File: src/rtl/alu_sequencer.sv
// Multi-cycle 8-bit ALU sequencer: IDLE/EXEC/DONE handshake, shift-add MUL, restoring DIV.
// Optional divider enabled by defining ALU_SEQ_DIV_EN; otherwise DIV reports an error in one cycle.
module alu_sequencer #(
  parameter int ITER_PER_CYCLE = 1
) (
  input  logic       clk,
  input  logic       rst_n,
  input  logic       cmd_valid,
  output logic       cmd_ready,
  input  logic [2:0] cmd_op,
  input  logic [7:0] cmd_a,
  input  logic [7:0] cmd_b,
  input  logic       cmd_cin,
  output logic       rsp_valid,
  input  logic       rsp_ready,
  output logic [7:0] rsp_s,
  output logic       rsp_cout,
  output logic       rsp_zero,
  output logic       rsp_error,
  output logic       busy
);

  typedef enum logic [1:0] {IDLE, EXEC, DONE} state_t;

  localparam logic [2:0] OP_NOP = 3'b000, OP_ADD = 3'b001, OP_SUB = 3'b010, OP_MUL = 3'b011;
  localparam logic [2:0] OP_DIV = 3'b100, OP_AND = 3'b101, OP_OR  = 3'b110, OP_XOR = 3'b111;
  localparam logic [3:0] EXEC_LAST = 4'(8 / ITER_PER_CYCLE - 1);

  state_t      state_reg, state_next;
  logic [2:0]  op_reg;
  logic [7:0]  a_reg, b_reg;
  logic        cin_reg;
  logic [3:0]  cnt_reg;
  logic [15:0] acc_reg, acc_next;   // MUL product accumulator / DIV partial remainder
  logic [15:0] mc_reg, mc_next;     // shifted multiplicand
  logic [7:0]  q_reg, q_next;       // MUL multiplier / DIV dividend-then-quotient
  logic        accept, multi_cmd;
  logic [7:0]  res_s;
  logic        res_cout, res_err;
  logic [8:0]  diff;

  assign cmd_ready = rst_n && (state_reg == IDLE);
  assign accept    = cmd_valid && cmd_ready;
  assign busy      = (state_reg != IDLE);
  assign rsp_valid = (state_reg == DONE);

`ifdef ALU_SEQ_DIV_EN
  assign multi_cmd = (cmd_op == OP_MUL) || (cmd_op == OP_DIV);
`else
  assign multi_cmd = (cmd_op == OP_MUL);
`endif

  always_ff @(posedge clk or negedge rst_n) begin
    if (!rst_n) state_reg <= IDLE;
    else        state_reg <= state_next;
  end

  always_comb begin
    state_next = state_reg;
    case (state_reg)
      IDLE: if (accept) state_next = multi_cmd ? EXEC : DONE;
      EXEC: if (cnt_reg == 4'd0) state_next = DONE;
      DONE: if (rsp_ready) state_next = IDLE;
      default: state_next = IDLE;
    endcase
  end

  // One or two MUL/DIV iterations per clock, unrolled combinationally.
  always_comb begin
    acc_next = acc_reg;
    mc_next  = mc_reg;
    q_next   = q_reg;
    for (int i = 0; i < ITER_PER_CYCLE; i++) begin
      if (op_reg == OP_MUL) begin
        if (q_next[0]) acc_next = acc_next + mc_next;
        mc_next = {mc_next[14:0], 1'b0};
        q_next  = {1'b0, q_next[7:1]};
      end
`ifdef ALU_SEQ_DIV_EN
      else begin
        acc_next[8:0] = {acc_next[7:0], q_next[7]};
        q_next        = {q_next[6:0], 1'b0};
        if (acc_next[8:0] >= {1'b0, b_reg}) begin
          acc_next[8:0] = acc_next[8:0] - {1'b0, b_reg};
          q_next[0]     = 1'b1;
        end
      end
`endif
    end
  end

  always_ff @(posedge clk or negedge rst_n) begin
    if (!rst_n) begin
      op_reg  <= OP_NOP;
      a_reg   <= 8'h00;
      b_reg   <= 8'h00;
      cin_reg <= 1'b0;
      cnt_reg <= 4'd0;
      acc_reg <= 16'h0000;
      mc_reg  <= 16'h0000;
      q_reg   <= 8'h00;
    end else if (accept) begin
      op_reg  <= cmd_op;
      a_reg   <= cmd_a;
      b_reg   <= cmd_b;
      cin_reg <= cmd_cin;
      cnt_reg <= EXEC_LAST;
      acc_reg <= 16'h0000;
      mc_reg  <= {8'h00, cmd_a};
      q_reg   <= (cmd_op == OP_MUL) ? cmd_b : cmd_a;
    end else if (state_reg == EXEC) begin
      acc_reg <= acc_next;
      mc_reg  <= mc_next;
      q_reg   <= q_next;
      if (cnt_reg != 4'd0) cnt_reg <= cnt_reg - 4'd1;
    end
  end

  // Results derive from registers that are frozen outside acceptance/EXEC, so DONE outputs stay stable.
  always_comb begin
    res_s    = 8'h00;
    res_cout = 1'b0;
    res_err  = 1'b0;
    diff     = 9'h000;
    case (op_reg)
      OP_ADD: {res_cout, res_s} = {1'b0, a_reg} + {1'b0, b_reg} + 9'(cin_reg);
      OP_SUB: begin
        diff     = {1'b0, a_reg} - {1'b0, b_reg} - 9'(cin_reg);
        res_s    = diff[7:0];
        res_cout = diff[8];
      end
      OP_MUL: begin
        res_s   = acc_reg[7:0];
        res_err = |acc_reg[15:8];
      end
`ifdef ALU_SEQ_DIV_EN
      OP_DIV: begin
        res_s   = (b_reg == 8'h00) ? 8'hFF : q_reg;
        res_err = (b_reg == 8'h00);
      end
`else
      OP_DIV: res_err = 1'b1;
`endif
      OP_AND: res_s = a_reg & b_reg;
      OP_OR:  res_s = a_reg | b_reg;
      OP_XOR: res_s = a_reg ^ b_reg;
      default: res_s = 8'h00;
    endcase
  end

  assign rsp_s     = rsp_valid ? res_s : 8'h00;
  assign rsp_cout  = rsp_valid && res_cout;
  assign rsp_error = rsp_valid && res_err;
  assign rsp_zero  = rsp_valid && (res_s == 8'h00);

endmodule

File: config.mk
export PLATFORM = asap7
export DESIGN_NAME = alu_sequencer
export DESIGN_NICKNAME = d
export VERILOG_FILES = /design/src/rtl/alu_sequencer.sv
export SDC_FILE = /design/constraint.sdc
export NUM_CORES = 1
export LEC_CHECK = 0
export ABC_AREA = 1
export BUFFER_PORTS_ARGS = -buffer_cell BUFx2_ASAP7_75t_R
export CORE_ASPECT_RATIO = 2
export CORE_MARGIN = 1.2
export CORE_UTILIZATION = 37
export CORNER = TC
export CTS_CLUSTER_DIAMETER = 50
export DETAILED_ROUTE_END_ITERATION = 16
export PLACE_DENSITY = 0.61
export REMOVE_ABC_BUFFERS = 1
export SYNTH_ARGS = -nofsm -noshare
export SYNTH_HDL_FRONTEND = slang
export SYNTH_SLANG_ARGS = --single-unit
File: constraint.sdc
# times in ps, capacitances in fF
create_clock -name clk -period 605 [get_ports clk]
set_clock_uncertainty 15 [all_clocks]
set_input_delay 121 -clock clk [delete_from_list [all_inputs] [get_ports clk]]
set_output_delay 121 -clock clk [all_outputs]
set_load 10 [all_outputs]
==> impl_summary.txt <==
----------------------------------------------------
[Status]
  Status ... finished with violations
  Failing checks ... negative setup slack

[Critical path]
  Worst-path fanout max ... 4
  Critical path type ... register to output port
  Req. time, crit path ... 469 ps
  Arrival time at the worst endpoint ... 502 ps
  Startpoint type of the worst setup path ... register
  Setup crit end kind ... output port

[Finish]
  Top library cells by usage in the layout, fill and taps aside ... INVx1 (101), DFFASRHQNx1 (66), TIEHIx1 (66)
  Diodes inserted ... 0
  Layout Area Growth over Synthesis ... 16.97%
  Design Area, Final ... 89.05 sq um
  Post-Layout Cell Count ... 883
  Most frequent standard cell in the layout excluding fill and tap cells ... INVx1
  Core occupancy in the finished layout ... 44.14%
  Post-layout net count ... 762
  Fraction of final layout cells sized beyond drive strength 1 ... 26.80%

[STA]
  Worst Max-Slew Pin Slew ... 194.0 ps
  Worst hold margin ... 32.47 ps
  Post-route worst setup slack ... -33.02 ps
  Min cycle time layout ... 638.0 ps
  Max-slew violation total from the final report ... 0
  Period utilisation layout ... 105.5%
  Setup tns final ... -38.88 ps
  Unrepaired setup endpoints after global routing ... true
  Slew headroom ... 39.38%
  Setup-violating endpoint count in the final report ... 2
  Fin. Hold Viols ... 0
  Max Clock Freq ... 1567 MHz

[Detailed routing]
  Routed Wire Length ... 1.719 mm
  Detailed-routed wire length on M3 ... 1.072 mm
  Ratio of routed vias to standard cells ... 6.273
  Total vias in the final route ... 5,539
  Wl on M2 ... 465 um
  Routed M4 length ... 105 um
  DRT iter0 DRCs ... 119
  Number of DRC violations after detailed routing ... 0
  Number of antenna-violating nets in the routed design ... 0
  Per-cell routed wire length ... 1.947 um
  Detailed Routing Iterations Pass 1 ... 4

[Hold path]
  Class of the most critical hold timing path ... input pin to asynchronous set/reset pin

[Clock tree]
  Clock-pin slew on the worst setup and hold paths ... 22 ps
  TritonCTS clock tree ... done
  Total of hold buffers inserted after clock tree synthesis ... 0
  Clk root buf ... BUFx4
  Num Clock Sinks ... 66
  Worst-Skew Late Latency ... 65 ps
  Max Root-Sink Buffers ... 2
  Number of buffers inserted during clock tree synthesis ... 9
  Clock H-tree levels ... 3

[Floorplan]
  Die Y ... 22.69 um
  Full die area ... 284.6 sq um
  I/O pin total ... 38
  Die Width ... 12.54 um
  Row count ... 74
  Core box area ... 201.8 sq um
  Starting utilization of the core area ... 37.74%

[Place]
  Number of port buffers ... 37
  Placement Setup Slack ... 7.200 ps
  GP Congestion ... 0.5722
  Post-place instance area ... 85.44 sq um
  Total half-perimeter wirelength after legalization and detailed placement ... 1.434 mm
  Cell count after placement ... 854

[Logic synthesis]
  Fraction of registers with async set or reset after synthesis ... 100.0%
  Mean cell area of the mapped netlist ... 0.1248 sq um
  Register bit count reported by yosys ... 66
  Cell area after synthesis ... 76.14 sq um
  Count of synthesis-stage warnings from yosys ... 1
  Share of the yosys chip area belonging to registers ... 32.86%
  Unique cell type count in the Yosys netlist ... 41
  Main synth FF type ... DFFASRHQNx1
  Gate count of the mapped netlist ... 610

[Global route]
  Number of global-route vias before repair ... 5,529
  Largest net degree at the start of global routing ... 64
  Global-route wire length before repair ... 2.715 mm
  Total global routing overflow ... 0
  GRT Overall Usage ... 7.542%

[Flow run]
  Number of max-capacitance violations reported ... 0

[Power]
  Total power per unit cell area ... 10,410 mW/mm^2
  Power Total ... 0.9272 mW
  Leak Pwr ... 64.72 nW
  Worst vdd ir ... 2.233 mV

----------------------------------------------------
cells by family (layout without fill, tap and decap cells):
group | after synthesis | count (layout) | synth area share, %
AND/OR/NAND/NOR | 202 | 202 | 24.86
buffers and inverters | 135 | 195 | 9.230
adder cells (fa/ha/maj) | 10 | 10 | 2.394
other | 1 | 66 | 0.05745
XOR/XNOR | 27 | 27 | 5.726
AO/OA/AOI/OAI | 169 | 169 | 24.88
flip-flops | 66 | 66 | 32.86
layer usage:
layer / global-route usage, % / up-vias / share of wire [%]
M5: 2.948 / 0 / 4.4
M7: 0 / - / 0
M3: 19.49 / 254 / 62
M4: 2.034 / 41 / 6.1
M6: 0 / 0 / 0
M2: 11.47 / 3083 / 27
M1: - / 2161 / -
path summary, 6_finish.rpt:
check,slack (ps),end,depth (start not counted),from
hold reg to reg,49,acc_reg[12]$_DFFE_PN0P_,1,acc_reg[12]$_DFFE_PN0P_
min in group clk,49,acc_reg[12]$_DFFE_PN0P_,1,acc_reg[12]$_DFFE_PN0P_
hold / removal,32,q_reg[0]$_DFFE_PN0P_,1,rst_n
max in group asynchronous,420,mc_reg[15]$_DFFE_PN0P_,2,rst_n
setup / recovery,-33,rsp_zero,17,b_reg[2]$_DFFE_PN0P_
setup reg to reg,167,q_reg[2]$_DFFE_PN0P_,6,op_reg[0]$_DFFE_PN0P_
repair_timing:
item,4_1_cts,5_1_grt
resized for setup,14,5
setup buffers,8,6
endpoints found under the setup margin,5,6
pin swaps,11,13
cells in the mapped netlist (all sizes together) (3+ instances only):
cell type | instances | area share (%)
INV | 115 | 6.9
NOR2 | 68 | 8.3
DFFASRHQN | 66 | 33
NAND2 | 50 | 6.1
AO21 | 47 | 5.4
AND3 | 33 | 3.8
AND2 | 28 | 3.2
OAI21 | 28 | 4.3
AOI21 | 24 | 3.7
OA21 | 22 | 2.9
BUF | 20 | 2.3
XOR2 | 20 | 4.2
AO32 | 17 | 2.6
OR3 | 9 | 1.1
AO221 | 8 | 1.5
OA22 | 8 | 1.5
FA | 7 | 1.9
NAND3 | 7 | 1.5
XNOR2 | 7 | 1.5
AOI22 | 5 | 0.96
OAI22 | 4 | 0.77
AO22 | 3 | 0.52
MAJ | 3 | 0.52
final cells by class:
cell class	count	area [sq um]
clock buffers	11	1.298
clock inverters	4	0.3062
fillers	1083	112.7
inverters	115	5.263
multi-input cells	408	44.41
flip-flops and latches	66	25.02
well taps	148	4.316
tie cells	66	2.887
repair buffers	65	5.555
worst max-delay path: stages (launching register included):
cell and delay [ps]:
DFFASRHQNx1 79, INVx2 19, NAND2x2 20, NAND2x2 14
AO21x1 26, INVx2 11, NAND2x1 13, FAx1 53
OR4x1 40, NAND2x1 14, NOR2x1 15, NAND3x1 17
NOR2x1 17, NAND3x1 19, NOR2x1 21, NAND2x2 18
NOR2x2 13, BUFx6f 23
where the power goes:
group	switching, mW	internal (mW)	total (mW)
registers	0.0477	0.163	0.211
logic	0.364	0.262	0.626
clock network	0.0482	0.0418	0.0900
total	0.460	0.467	0.927
Power figures use the tool's default switching activity.
